[src/rtl/cpu_pipe_pkg.sv]
// Shared pipeline constants and the memory-stage state type.
package cpu_pipe_pkg;

  localparam int MEM_RD = 1;
  localparam int MEM_WR = 0;

  localparam int PC_W   = 16;
  localparam int WB_W   = 3;
  localparam int DEST_W = 3;
  localparam int PAD_W  = 16;

  typedef enum logic [1:0] {
    IDLE = 2'd0,
    REQ  = 2'd1,
    DONE = 2'd2
  } mem_state_e;

endpackage

[src/rtl/mem_wait_timer.sv]
// Ready-wait counter for the memory stage; timeout marks the edge on which
// the count would reach MAX_WAIT.
module mem_wait_timer #(
  parameter int MAX_WAIT = 255
) (
  input  logic clock,
  input  logic reset,
  input  logic clr,
  input  logic en,
  output logic timeout
);

  localparam int CNT_W = $clog2(MAX_WAIT + 1);

  logic [CNT_W-1:0] cnt_q, cnt_d;

  always_comb begin
    cnt_d = cnt_q;
    if (clr)
      cnt_d = '0;
    else if (en)
      cnt_d = cnt_q + CNT_W'(1);
  end

  always_ff @(posedge clock or negedge reset) begin
    if (!reset)
      cnt_q <= '0;
    else
      cnt_q <= cnt_d;
  end

  assign timeout = en & ~clr & (cnt_q == CNT_W'(MAX_WAIT - 1));

endmodule

[src/rtl/mem_stage_ctrl.sv]
// Memory-stage controller: performs loads/stores over a req/ready handshake,
// stalls upstream while an access is in flight, and holds the M/WB register.
module mem_stage_ctrl
  import cpu_pipe_pkg::*;
#(
  parameter int DATA_W   = 16,
  parameter int ADDR_W   = 16,
  parameter int MAX_WAIT = 255
) (
  input  logic              clock,
  input  logic              reset,
  input  logic [PC_W-1:0]   PC_plus1_in_M,
  input  logic [WB_W-1:0]   WB_in_M,
  input  logic [1:0]        Memory_in_M,
  input  logic [DATA_W-1:0] ALU_in_M,
  input  logic [DATA_W-1:0] Memory_data_write_in_M,
  input  logic [PAD_W-1:0]  Zero_pad_in_M,
  input  logic [DEST_W-1:0] Dest_in_M,
  input  logic              Valid_in_M,
  output logic              mem_req,
  output logic              mem_we,
  output logic [ADDR_W-1:0] mem_addr,
  output logic [DATA_W-1:0] mem_wdata,
  input  logic              mem_ready,
  input  logic [DATA_W-1:0] mem_rdata,
  output logic              Stall_M,
  output logic [PC_W-1:0]   PC_plus1_out_M_WB,
  output logic [WB_W-1:0]   WB_out_M_WB,
  output logic [DATA_W-1:0] Result_out_M_WB,
  output logic [PAD_W-1:0]  Zero_pad_out_M_WB,
  output logic [DEST_W-1:0] Dest_out_M_WB,
  output logic              Valid_out_M_WB,
  output logic              Bus_err
);

  mem_state_e        state_q, state_d;
  logic              mem_req_q, mem_req_d;
  logic              mem_we_q, mem_we_d;
  logic [ADDR_W-1:0] mem_addr_q, mem_addr_d;
  logic [DATA_W-1:0] mem_wdata_q, mem_wdata_d;
  logic [PC_W-1:0]   pc_q, pc_d;
  logic [WB_W-1:0]   wb_q, wb_d;
  logic [DATA_W-1:0] result_q, result_d;
  logic [PAD_W-1:0]  pad_q, pad_d;
  logic [DEST_W-1:0] dest_q, dest_d;
  logic              valid_q, valid_d;
  logic              bus_err_q, bus_err_d;
  logic [DATA_W-1:0] rdata_q, rdata_d;
  logic              abort_q, abort_d;
  logic              acc, illegal, timeout, in_req;

  assign acc     = Valid_in_M & ((Memory_in_M == 2'b10) | (Memory_in_M == 2'b01));
  assign illegal = Valid_in_M & (Memory_in_M == 2'b11);
  assign in_req  = (state_q == REQ);

  mem_wait_timer #(.MAX_WAIT(MAX_WAIT)) u_timer (
    .clock   (clock),
    .reset   (reset),
    .clr     (~in_req | mem_ready),
    .en      (in_req),
    .timeout (timeout)
  );

  always_comb begin
    state_d     = state_q;
    mem_req_d   = mem_req_q;
    mem_we_d    = mem_we_q;
    mem_addr_d  = mem_addr_q;
    mem_wdata_d = mem_wdata_q;
    pc_d        = pc_q;
    wb_d        = wb_q;
    result_d    = result_q;
    pad_d       = pad_q;
    dest_d      = dest_q;
    valid_d     = valid_q;
    bus_err_d   = 1'b0;
    rdata_d     = rdata_q;
    abort_d     = abort_q;
    case (state_q)
      IDLE: begin
        if (acc) begin
          mem_req_d   = 1'b1;
          mem_we_d    = Memory_in_M[MEM_WR];
          mem_addr_d  = ALU_in_M[ADDR_W-1:0];
          mem_wdata_d = Memory_data_write_in_M;
          valid_d     = 1'b0;
          state_d     = REQ;
        end else begin
          pc_d      = PC_plus1_in_M;
          wb_d      = WB_in_M;
          result_d  = ALU_in_M;
          pad_d     = Zero_pad_in_M;
          dest_d    = Dest_in_M;
          valid_d   = Valid_in_M & ~illegal;
          bus_err_d = illegal;
        end
      end
      REQ: begin
        // Ready wins over a timeout landing on the same edge.
        if (mem_ready) begin
          mem_req_d = 1'b0;
          if (!mem_we_q)
            rdata_d = mem_rdata;
          state_d = DONE;
        end else if (timeout) begin
          mem_req_d = 1'b0;
          abort_d   = 1'b1;
          state_d   = DONE;
        end
      end
      DONE: begin
        pc_d      = PC_plus1_in_M;
        wb_d      = WB_in_M;
        result_d  = mem_we_q ? ALU_in_M : rdata_q;
        pad_d     = Zero_pad_in_M;
        dest_d    = Dest_in_M;
        valid_d   = Valid_in_M & ~abort_q;
        bus_err_d = abort_q;
        abort_d   = 1'b0;
        state_d   = IDLE;
      end
      default: state_d = IDLE;
    endcase
  end

  always_ff @(posedge clock or negedge reset) begin
    if (!reset) begin
      state_q     <= IDLE;
      mem_req_q   <= 1'b0;
      mem_we_q    <= 1'b0;
      mem_addr_q  <= '0;
      mem_wdata_q <= '0;
      pc_q        <= '0;
      wb_q        <= '0;
      result_q    <= '0;
      pad_q       <= '0;
      dest_q      <= '0;
      valid_q     <= 1'b0;
      bus_err_q   <= 1'b0;
      rdata_q     <= '0;
      abort_q     <= 1'b0;
    end else begin
      state_q     <= state_d;
      mem_req_q   <= mem_req_d;
      mem_we_q    <= mem_we_d;
      mem_addr_q  <= mem_addr_d;
      mem_wdata_q <= mem_wdata_d;
      pc_q        <= pc_d;
      wb_q        <= wb_d;
      result_q    <= result_d;
      pad_q       <= pad_d;
      dest_q      <= dest_d;
      valid_q     <= valid_d;
      bus_err_q   <= bus_err_d;
      rdata_q     <= rdata_d;
      abort_q     <= abort_d;
    end
  end

  // Gated by reset so the stall drops the instant reset asserts.
  assign Stall_M = reset & (((state_q == IDLE) & acc) | in_req);

  assign mem_req           = mem_req_q;
  assign mem_we            = mem_we_q;
  assign mem_addr          = mem_addr_q;
  assign mem_wdata         = mem_wdata_q;
  assign PC_plus1_out_M_WB = pc_q;
  assign WB_out_M_WB       = wb_q;
  assign Result_out_M_WB   = result_q;
  assign Zero_pad_out_M_WB = pad_q;
  assign Dest_out_M_WB     = dest_q;
  assign Valid_out_M_WB    = valid_q;
  assign Bus_err           = bus_err_q;

endmodule

[config.mk]
export PLATFORM = ihp-sg13g2
export DESIGN_NAME = mem_stage_ctrl
export DESIGN_NICKNAME = d
export VERILOG_FILES = /design/src/rtl/cpu_pipe_pkg.sv /design/src/rtl/mem_wait_timer.sv /design/src/rtl/mem_stage_ctrl.sv
export SDC_FILE = /design/constraint.sdc
export NUM_CORES = 1
export LEC_CHECK = 0
export ABC_CLOCK_PERIOD_IN_PS = 1300
export BUFFER_PORTS_ARGS = -buffer_cell sg13g2_buf_1
export CORE_MARGIN = 25
export CORE_UTILIZATION = 50
export CTS_CLUSTER_SIZE = 7
export DETAILED_ROUTE_END_ITERATION = 7
export GPL_ROUTABILITY_DRIVEN = 0
export HOLD_SLACK_MARGIN = 0.05
export PLACE_DENSITY = 0.9
export SLEW_MARGIN = 20
export SYNTH_ARGS = -nofsm -noshare
export SYNTH_HDL_FRONTEND = slang
export SYNTH_SLANG_ARGS = --single-unit
export TNS_END_PERCENT = 10
[constraint.sdc]
create_clock -name clock -period 1.3 [get_ports clock]
set_clock_uncertainty 0.1 [all_clocks]
set_input_delay 0.195 -clock clock [delete_from_list [all_inputs] [get_ports clock]]
set_output_delay 0.195 -clock clock [all_outputs]
set_load 0.02 [all_outputs]
==> results.toml, run 1 <==
[timing]
timing.fmax_mhz = 775
finalSetupViolCount = 0
period_share_pct = 99.2
drv_fanout = 1
finalCriticalPeriod_ns = 1.29
worst_slew_margin_rel_pct = 90.2
tightest_slew_ns = 0.245
slew_viol_final = 0
hold_violations = 0
rsz0062_at_grt = "true"
setup_slack_ns = 0.0103

[clock_tree]
cts_tree = "built"
clkLatencyLatePin_ns = 0.42
cts_htree_levels = 5
cts.sinks = 117
clkTransAtPathRegs_ns = 0.04
cts_root_buf = "buf_4"
cts_inserted_buffers = 49
ctsLongestPathBuffers = 3

[yosys]
synth.area.top_cells = "dfrbpq_1 (66%), mux2_1 (23%), buf_8 (3.0%)"
ys_warn_count = 1
synth.ff_latch_count = 117
syn-instance-count = 305
synth_sequential_area_ratio_pct = 65.6
average_instance_area_after_synthesis_um2 = 28.6
synth_cell_types = 25
synth.cell_area_mm2 = 0.00874
synth_top_area_share_pct = 65.6
synth_area_leader_cell = "dfrbpq_1"
mappedNetlistNets = 397

[route]
metal3_wl_post_dr_um = 9450
detailed_routing_wirelength_on_metal2_um = 13300
num_vias = 3800
drt_first_iter_violations = 266
routed_wl_um = 23300
detail_route.vias_per_cell = 5.62
route.detailed.wl_per_inst_um = 34.5
post-route-drc-count = 0
postRouteAntennaNets = 0
routed-wl-metal4_um = 601
drt_first_pass_iters = 4

[run]
drv_cap = 0

[final_layout]
area_added_between_synthesis_and_finish_pct = 46.0
number_of_fillers_in_the_final_layout = 604
final_nets = 759
post-route-util_pct = 75.5
insertedDiodeCount = 0
layout-drive-gt1-share_pct = 12.9
instances_no_fill = 676

[worst_setup_path]
critical_path_peak_fanout = 3
cp-startpoint = "state_q[0]$_DFFE_PN0P_"
regToRegEndpoint = "PC_plus1_out_M_WB[14]$_DFFE_PN0P_"
critical_path_startpoint_category = "register"
r2r_start = "state_q[0]$_DFFE_PN0P_"
rr_worst_depth = 5
end_kind = "output pin"
critical_path_class = "register to output pin"
worst-r2r-setup-slack_ns = 0.08
crit_required_ns = 1.00
worst_path_arrival_time_ns = 0.99

[global_routing]
grt.overflow.total = 0
number_of_antenna_violations_at_the_first_check_in_global_routing = 0
grt_first_pass_wirelength_um = 34400
track_usage_pct = 9.43
vias_in_the_first_global_route = 4159
grt_max_degree = 17

[placed_design]
post-dp-hpwl_um = 15900
dp_slack_ns = 0.0143
number_of_cells_in_the_design_after_placement = 522
numPortBuffers = 182

[die]
dieArea_mm2 = 0.0332
die_height_um = 182
core_area_mm2 = 0.0169
fp-row-count = 34
dieWidth_um = 182
io_pins = 183
floorplan.initialDensity_pct = 51.7
tapcell.inserted = 0

[pwr]
vdd_ir_drop_max_uv = 7640
p_leak_nw = 391
report.power.total_mw = 12.1
pwr_per_cell_area_mw_per_mm2 = 947

[outcome]
run_status = "complete, but fails checks"
failed_checks = "max-fanout violations"

[hold_path]
min-delay-path-class = "input port to asynchronous set/reset pin"
through the flow:
step           hold slack, ns  area, um^2  TNS [ns]
2_1_floorplan           0.180        8740         0
3_3_place_gp            0.186       10300         0
3_5_place_dp            0.189       10300         0
4_1_cts                0.0823       12700         0
5_1_grt                 0.112       12800    -0.118
6_report                0.117       12800         0
cells in the final DEF (no fill, tap or decap):
cell / instances
buf_1: 206
dfrbpq_1: 116
mux2_1: 113
dlygate4sd3_1: 92
buf_4: 35
buf_8: 26
buf_2: 15
inv_1: 14
nor2_1: 10
nand2_1: 7
xor2_1: 6
mux2_2: 6
o21ai_1: 5
nand4_1: 3
nand2b_1: 3
nor2b_1: 2
nand3_1: 2
xnor2_1: 2
a21oi_1: 2
nor3_2: 2
nor3_1: 2
and4_1: 1
inv_4: 1
and3_1: 1
or2_1: 1
nand2_2: 1
a21o_1: 1
dfrbpq_2: 1
state kept, by name, summed over array words and instances, names as in the netlist, 2 cells and up:
| signal | flops |
|---|---|
| Result_out_M_WB | 16 |
| mem_wdata | 16 |
| PC_plus1_out_M_WB | 16 |
| rdata_q | 16 |
| WB_out_M_WB | 3 |
| Dest_out_M_WB | 3 |
| mem_addr | 16 |
| Zero_pad_out_M_WB | 16 |
| u_timer.cnt_q | 8 |
| state_q | 2 |
power breakdown:
part | internal, mW | switching [mW]
clock | 1.85 | 1.14
sequential | 6.23 | 0.377
combinational | 1.25 | 1.23
total | 9.33 | 2.75
synth_stat cells (all sizes together):
cell type    n
xnor2        2
dfrbpq     117
nor2b        2
nand2        8
nor2        10
buf         14
nand4        3
xor2         6
or2          1
and3         1
a21oi        2
a21o         1
nor3         4
nand3        2
inv          4
and4         1
mux2       119
o21ai        5
nand2b       3
worst max-delay path, stage by stage, from the launching register on:
cell and delay, ns:
dfrbpq_2 0.20, buf_8 0.07, nand2b_1 0.07, and3_1 0.14, buf_8 0.09
kinds of logic after synthesis:
kind of cell,share of synthesized area [%]
mux,24.8
simple gates,3.63
compound gates,0.872
flops,65.6
buf+inv,3.72
xor+xnor,1.33
how the worst max path moves through the flow:
stage                                        end  cells after the start  slack, ns
6_report                                 Stall_M                      4       0.01
5_1_grt                                  Stall_M                      4      -0.05
4_1_cts                                  Stall_M                      4      0.003
3_5_place_dp   Zero_pad_out_M_WB[11]$_DFFE_PN0P_                      6       0.01
3_3_place_gp    Zero_pad_out_M_WB[6]$_DFFE_PN0P_                      6       0.04
2_1_floorplan     Result_out_M_WB[0]$_DFFE_PN0P_                      5       0.21
what timing repair did:
action,4_1_cts,5_1_grt
endpoints found under the hold margin,111,0
pin swaps,0,1
setup endpoints to repair,1,11
setup buffers,1,1
hold buffers,92,0
gates resized for setup,3,3
routing by layer:
layer / track usage, % / share of wire [%] / vias to the layer above
Metal1: - / - / 1905
Metal2: 25.3 / 57 / 1818
Metal3: 13.4 / 41 / 77
Metal4: 0.362 / 2.6 / 0
Metal5: 0 / 0 / -
final cells by class:
class | count | area [um^2] | area share [%]
timing repair buffer | 325 | 3400 | 26.6
clock buffer | 49 | 856 | 6.71
inverter | 4 | 27.2 | 0.213
clock inverter | 11 | 59.9 | 0.469
sequential | 117 | 5730 | 45.0
multi-input combinational | 170 | 2680 | 21.0
Power figures use the tool's default switching activity.
==> inputs of run 2 (changes only) <==
--- a/config.mk
+++ b/config.mk
@@ -11,9 +11,10 @@
 export CORE_UTILIZATION = 50
 export CTS_CLUSTER_SIZE = 7
 export DETAILED_ROUTE_END_ITERATION = 7
-export GPL_ROUTABILITY_DRIVEN = 0
 export HOLD_SLACK_MARGIN = 0.05
 export PLACE_DENSITY = 0.9
+export REMOVE_ABC_BUFFERS = 1
+export SETUP_SLACK_MARGIN = 0.4
 export SLEW_MARGIN = 20
 export SYNTH_ARGS = -nofsm -noshare
 export SYNTH_HDL_FRONTEND = slang
==> results.toml, run 2 (synthesis gave the netlist of run 1 again) <==
[route]
detail_route.vias_per_cell = 6.60
metal3_wl_post_dr_um = 13100
num_vias = 4433
drt_first_iter_violations = 418
drt_first_pass_iters = 5
routed_wl_um = 31900
detailed_routing_wirelength_on_metal2_um = 16800
postRouteAntennaNets = 0
routed-wl-metal4_um = 1930
post-route-drc-count = 0
route.detailed.wl_per_inst_um = 47.5

[timing]
slew_viol_final = 0
hold_violations = 0
rsz0062_at_grt = "true"
finalSetupViolCount = 0
timing.fmax_mhz = 789
finalCriticalPeriod_ns = 1.27
worst_slew_margin_rel_pct = 88.7
timing.hold.ws_ns = 0.123
period_share_pct = 97.5
drv_fanout = 1
tightest_slew_ns = 0.282
fin_setup_tns_ns = 0

[placed_design]
post-dp-hpwl_um = 15700
place.gp.congestion = 0.625
numPortBuffers = 182

[final_layout]
insertedDiodeCount = 0
layout_common_cells = "buf_8 (116), mux2_1 (113), buf_1 (112), dfrbpq_2 (96), dlygate4sd3_1 (91)"
final_nets = 755
area_added_between_synthesis_and_finish_pct = 64.8
post-route-util_pct = 85.2
layout-drive-gt1-share_pct = 41.1
most_frequent_standard_cell_in_the_layout_excluding_fill_and_tap_cells = "buf_8"

[die]
dieArea_mm2 = 0.0332
die_height_um = 182
io_pins = 183
dieWidth_um = 182
floorplan.initialDensity_pct = 51.7
tapcell.inserted = 0
core_area_mm2 = 0.0169
fp-row-count = 34

[worst_setup_path]
critical_path_startpoint_category = "register"
timing.critical_path.slowest_stage_cell = "dfrbpq_2"
timing.critical_path.slowest_cell_delay_ns = 0.20
critical_path_class = "register to output pin"
worst_path_arrival_time_ns = 0.97
cpMostUsedCell = "buf_8"
critPathTopFamily = "flip-flops"
crit_required_ns = 1.00
worst-r2r-setup-slack_ns = 0.05
critical_path_peak_fanout = 2
critical_path.cell_chain = "buf_8 -> nand2b_1 -> and3_1 -> buf_8"
end_kind = "output pin"
critical_path_buf_inv_count = 2

[clock_tree]
cts_inserted_buffers = 49
cts.sinks = 117
cts_tree = "built"
clkLatencyLatePin_ns = 0.42
cts_root_buf = "buf_4"
cts_htree_levels = 5
clkTransAtPathRegs_ns = 0.05
ctsLongestPathBuffers = 3

[pwr]
vdd_ir_drop_max_uv = 6930
pwr_per_cell_area_mw_per_mm2 = 991
p_leak_nw = 363

[global_routing]
grt.overflow.total = 0
grt_first_pass_wirelength_um = 37400
number_of_antenna_violations_at_the_first_check_in_global_routing = 0
vias_in_the_first_global_route = 4241
track_usage_pct = 10.5
grt_max_degree = 17

[outcome]
failed_checks = "max-fanout violations"
run_status = "complete, but fails checks"

[run]
drv_cap = 0

[hold_path]
min-delay-path-class = "input port to register"
run 2: cell types whose count changed in the layout (fill, tap and decap cells not counted):
cell,before,now
dfrbpq_1,116,21
dlygate4sd3_1,92,91
and4_1,1,0
and4_2,0,1
nor3_2,2,3
nor3_1,2,1
nor2b_2,0,1
dfrbpq_2,1,96
nor2b_1,2,1
buf_4,35,40
buf_8,26,116
buf_2,15,11
buf_1,206,112
run 2: what timing repair did:
| item | in CTS | in global routing |
|---|---|---|
| hold endpoints to repair | 110 | 0 |
| pin swaps | 1 | 7 |
| hold buffers | 91 | 0 |
| resized for setup | 6 | 301 |
| setup buffers | 3 | 0 |
| endpoints found under the setup margin | 206 | 206 |
run 2: stage by stage:
step / setup WS [ns] / total power, mW / std cells / cell area, um^2
final: 0.0322 / 14.3 / 672 / 14400
after global routing: -0.0291 / 14.6 / 672 / 14400
after CTS: 0.0320 / 12.1 / 672 / 12700
after detailed placement: -0.0389 / 8.91 / 518 / 10200
after global placement: 0.0195 / 8.82 / 518 / 10200
after floorplan: -1.28 / 8.05 / 291 / 8440
run 2: worst reg2reg max path: cells and delay by family, from the launching register on:
kind            cells  stage delay, ns
flops               1            0.19
buf+inv             3            0.44
compound gates      1            0.17
mux                 1            0.24
run 2: path summary, 6_finish.rpt:
check,startpoint,endpoint,depth (start not counted)
worst max register to register,state_q[0]$_DFFE_PN0P_,Zero_pad_out_M_WB[1]$_DFFE_PN0P_,5
max in group asynchronous,reset,Dest_out_M_WB[1]$_DFFE_PN0P_,3
worst min-delay path,Valid_in_M,mem_wdata[9]$_DFFE_PN0P_,5
worst min register to register,u_timer.cnt_q[0]$_DFF_PN0_,u_timer.cnt_q[0]$_DFF_PN0_,1
worst max-delay path,state_q[0]$_DFFE_PN0P_,Stall_M,4
min in group asynchronous,reset,Zero_pad_out_M_WB[6]$_DFFE_PN0P_,2
run 2: metal layers:
| layer | vias up | share of wire, % | global-route usage [%] |
|---|---|---|---|
| Metal5 | - | 0.047 | 0 |
| Metal4 | 2 | 6.1 | 0.255 |
| Metal3 | 244 | 41 | 15.0 |
| Metal2 | 2288 | 53 | 28.1 |
| Metal1 | 1899 | - | - |
run 2: cell type report:
cell class | count | area [um^2]
clock buffer | 49 | 856
clock inverter | 11 | 59.9
fill | 398 | 2500
inverter | 4 | 27.2
multi-input combinational | 170 | 2690
sequential | 117 | 5910
timing repair buffer | 321 | 4860
run 2: where the power goes:
group          switching [mW]  internal, mW  total, mW
registers               0.681          6.41       7.09
logic                    1.47          2.49       3.96
clock network            1.38          1.86       3.23
==> inputs of run 3 (changes only) <==
--- a/config.mk
+++ b/config.mk
@@ -5,14 +5,15 @@
 export SDC_FILE = /design/constraint.sdc
 export NUM_CORES = 1
 export LEC_CHECK = 0
+export ABC_AREA = 1
 export ABC_CLOCK_PERIOD_IN_PS = 1300
 export BUFFER_PORTS_ARGS = -buffer_cell sg13g2_buf_1
 export CORE_MARGIN = 25
-export CORE_UTILIZATION = 50
+export CORE_UTILIZATION = 51
 export CTS_CLUSTER_SIZE = 7
 export DETAILED_ROUTE_END_ITERATION = 7
 export HOLD_SLACK_MARGIN = 0.05
-export PLACE_DENSITY = 0.9
+export PLACE_DENSITY = 0.91
 export REMOVE_ABC_BUFFERS = 1
 export SETUP_SLACK_MARGIN = 0.4
 export SLEW_MARGIN = 20
==> results.toml, run 3 <==
[yosys]
syn-instance-count = 501
post_synth_mux_area_share_pct = 3.25
average_instance_area_after_synthesis_um2 = 17.8
ys_top_cells_by_count = "dfrbpq_1 (117), nand2_1 (105), o21ai_1 (95), inv_1 (80), nor2_1 (29)"
synthMostInstantiatedCell = "dfrbpq_1"
synth-main-ff-cell = "dfrbpq_1"
xor_xnor_cell_area_share_of_the_yosys_netlist_pct = 0.162
synth_comb_area_leader = "simple AND/OR/NAND/NOR gates"
synth_area_leader_cell = "dfrbpq_1"
synth_compound_area_share_pct = 11.3
synth_simple_gate_area_share_pct = 12.5
synth.cell_area_mm2 = 0.00894
synth_cell_types = 19
synth_sequential_area_ratio_pct = 64.1
ys_warn_count = 1
synth_top_area_share_pct = 64.1
synth.area.top_cells = "dfrbpq_1 (64%), o21ai_1 (9.6%), nand2_1 (8.5%)"
synth.ff_latch_count = 117

[clock_tree]
cts_root_buf = "buf_4"
cts_htree_levels = 5
cts.sinks = 117
ctsLongestPathBuffers = 3
cts_inserted_buffers = 49

[timing]
crit_endpoint = "Stall_M"
timing.worst_endpoint.kind = "output port"

[die]
floorplan.initialDensity_pct = 52.9
fp-row-count = 34
dieWidth_um = 182
io_pins = 183
die_height_um = 182

[global_routing]
grt_max_degree = 17
number_of_antenna_violations_at_the_first_check_in_global_routing = 1

[outcome]
flow.first_error = "[ERROR DPL-0033] detailed placement checks failed during check placement."
last-stage-reached = "5_1_grt"
run_status = "did not finish"

[placed_design]
dp_slack_ns = 0.00644
numPortBuffers = 182
post-dp-hpwl_um = 17300
place.gp.congestion = 0.577
## run 3: through the flow
step | instances | cell area [um^2] | hold slack [ns]
floorplan | 476 | 8610 | 0.157
global placement | 729 | 10700 | 0.171
detailed placement | 729 | 10700 | 0.179
CTS | 890 | 16300 | 0.0708
## run 3: cell families after synthesis
group	Yosys count
AO/OA/AOI/OAI	111
flip-flops	117
multiplexers	16
XOR/XNOR	1
buffers and inverters	106
AND/OR/NAND/NOR	150
## run 3: timing repair
action,CTS
endpoints found under the setup margin,206
setup buffers,10
pin swaps,18
gates resized for setup,472
hold endpoints to repair,116
cloned,0
hold buffers,91
==> inputs of run 4 (changes only) <==
--- a/config.mk
+++ b/config.mk
@@ -9,13 +9,10 @@
 export ABC_CLOCK_PERIOD_IN_PS = 1300
 export BUFFER_PORTS_ARGS = -buffer_cell sg13g2_buf_1
 export CORE_MARGIN = 25
-export CORE_UTILIZATION = 51
-export CTS_CLUSTER_SIZE = 7
+export CORE_UTILIZATION = 40
 export DETAILED_ROUTE_END_ITERATION = 7
-export HOLD_SLACK_MARGIN = 0.05
-export PLACE_DENSITY = 0.91
+export PLACE_DENSITY_LB_ADDON = 0.15
 export REMOVE_ABC_BUFFERS = 1
-export SETUP_SLACK_MARGIN = 0.4
 export SLEW_MARGIN = 20
 export SYNTH_ARGS = -nofsm -noshare
 export SYNTH_HDL_FRONTEND = slang
==> results.toml, run 4 <==
[outcome]
run_status = "complete, but fails checks"
failed_checks = "max-fanout violations"

[pwr]
report.power.total_mw = 15.7
pwr_per_cell_area_mw_per_mm2 = 1150
comb_power_share_pct = 21.2
switching_share_pct = 24.9
sequentialPowerShare_pct = 46.6
share_clk_of_total_power_pct = 32.2
p_leak_nw = 641
vdd_ir_drop_max_uv = 68400
power_report.internal_total_mw = 11.8
switchingPower_mw = 3.91

[timing]
drv_fanout = 1
tightest_slew_ns = 0.249
timing.fmax_mhz = 795
finalCriticalPeriod_ns = 1.26
timing.hold.ws_ns = 0.0173
finalSetupViolCount = 0
hold_violations = 0
setup_slack_ns = 0.0425
worst_slew_margin_rel_pct = 90.1
period_share_pct = 96.7
slew_viol_final = 0
rsz0062_at_grt = "true"

[global_routing]
track_usage_pct = 7.63
grt_first_pass_wirelength_um = 34100
grt_max_degree = 17
number_of_antenna_violations_at_the_first_check_in_global_routing = 0
vias_in_the_first_global_route = 4871
grt.overflow.total = 0

[yosys]
syn-instance-count = 501
synth_top_area_share_pct = 64.1
average_instance_area_after_synthesis_um2 = 17.8
ys_warn_count = 1
synth_area_leader_cell = "dfrbpq_1"
synth_comb_area_leader = "simple AND/OR/NAND/NOR gates"
synth_simple_gate_area_share_pct = 12.5
xor_xnor_cell_area_share_of_the_yosys_netlist_pct = 0.162
synth.cell_area_mm2 = 0.00894
synthMostInstantiatedCell = "dfrbpq_1"
synth.ff_latch_count = 117
synth.area.top_cells = "dfrbpq_1 (64%), o21ai_1 (9.6%), nand2_1 (8.5%)"
ys_top_cells_by_count = "dfrbpq_1 (117), nand2_1 (105), o21ai_1 (95), inv_1 (80), nor2_1 (29)"
synth_compound_area_share_pct = 11.3
synth_sequential_area_ratio_pct = 64.1
synth-main-ff-cell = "dfrbpq_1"
post_synth_mux_area_share_pct = 3.25
synth_cell_types = 19

[worst_setup_path]
worst_path_arrival_time_ns = 0.96
end_kind = "output pin"
crit_required_ns = 1.00
critical_path_peak_fanout = 3
critical_path_class = "register to output pin"
critical_path_startpoint_category = "register"

[clock_tree]
clkTransAtPathRegs_ns = 0.02
cts_root_buf = "buf_8"
cts_inserted_buffers = 49
cts.sinks = 117
cts_htree_levels = 5
cts_tree = "built"
clkLatencyLatePin_ns = 0.36
ctsLongestPathBuffers = 3

[die]
core_area_mm2 = 0.0219
die_height_um = 199
dieArea_mm2 = 0.0398
floorplan.initialDensity_pct = 40.7
dieWidth_um = 199
tapcell.inserted = 0
fp-row-count = 39
io_pins = 183

[placed_design]
dp_slack_ns = 0.00225
numPortBuffers = 182
post-dp-hpwl_um = 16900
place.gp.congestion = 0.576
post_dp_cell_area_mm2 = 0.0107

[final_layout]
layout-drive-gt1-share_pct = 9.83
post-route-util_pct = 62.5
area_added_between_synthesis_and_finish_pct = 53.3
layout_common_cells = "buf_1 (222), dfrbpq_1 (115), nand2_1 (103), o21ai_1 (95), inv_1 (90)"
most_frequent_standard_cell_in_the_layout_excluding_fill_and_tap_cells = "buf_1"
layout.cell_area.non_filler_mm2 = 0.0137
final_nets = 958
insertedDiodeCount = 0

[route]
postRouteAntennaNets = 0
drt_first_iter_violations = 136
num_vias = 4429
routed_wl_um = 22500
detail_route.vias_per_cell = 5.06
route.detailed.wl_per_inst_um = 25.7
post-route-drc-count = 0
drt_first_pass_iters = 4

[run]
drv_cap = 0

[hold_path]
min-delay-path-class = "input port to register"
==> run 4: cell counts after synthesis <==
Identical to the previous run, type by type.
==> run 4: cell families after synthesis <==
group | Yosys count
and+or+nand+nor | 150
DFF | 117
AOI/OAI and AO/OA | 111
buffers and inverters | 106
muxes | 16
xor gates and xnor gates | 1
==> run 4: path summary, 6_finish.rpt <==
kind / from / to / slack [ns] / cells past startpoint
worst max-delay path: state_q[1]$_DFFE_PN0P_ / Stall_M / 0.04 / 5
worst min-delay path: Memory_in_M[1] / Bus_err$_DFF_PN0_ / 0.02 / 4
worst max register to register: state_q[1]$_DFFE_PN0P_ / Zero_pad_out_M_WB[5]$_DFFE_PN0P_ / 0.08 / 9
worst min register to register: u_timer.cnt_q[0]$_DFF_PN0_ / u_timer.cnt_q[0]$_DFF_PN0_ / 0.18 / 1
max in group asynchronous: reset / mem_wdata[11]$_DFFE_PN0P_ / 0.65 / 3
min in group asynchronous: reset / state_q[1]$_DFFE_PN0P_ / 0.14 / 2
==> run 4: cell type report <==
cell class	instances	area, um^2
multi-input combinational	278	2440
inverter	81	445
fill	1076	8230
timing repair buffer	339	3520
clock buffer	49	1500
sequential	117	5740
clock inverter	11	59.9
==> run 4: routing by layer <==
metal / wire (um) / vias up / GRT usage (%)
Metal5: 0 / - / 0
Metal4: 189 / 0 / 0
Metal3: 9700 / 33 / 12.0
Metal2: 12600 / 1983 / 19.3
Metal1: - / 2413 / -
==> run 4: power by group through the flow <==
stage | Combinational, mW | Sequential (mW) | Clock [mW]
2_1_floorplan | 1.08 | 7.95 | 0
3_3_place_gp | 3.16 | 7.31 | 0
3_5_place_dp | 3.21 | 7.35 | 0
4_1_cts | 3.38 | 7.33 | 5.12
5_1_grt | 3.69 | 7.45 | 5.32
6_report | 3.33 | 7.33 | 5.07
==> run 4: through the flow <==
stage	setup TNS, ns	instances
floorplan	-63.94	476
global placement	0	727
detailed placement	0	727
CTS	0	875
global route	-0.0330	875
finish	0	875
==> run 4: timing repair <==
item | 4_1_cts | 5_1_grt
setup endpoints to repair | 1 | 18
cloned | 0 | 0
gates resized for setup | 2 | 6
hold buffers | 88 | 0
setup buffers | 1 | 0
pin swaps | 1 | 1
hold endpoints to repair | 91 | 0
==> run 4: critical path: stages (launching register included) <==
cell and delay [ns]:
dfrbpq_2 0.20, nor2_2 0.05, nand3_1 0.11, nand2_2 0.06
and2_1 0.11, buf_8 0.08
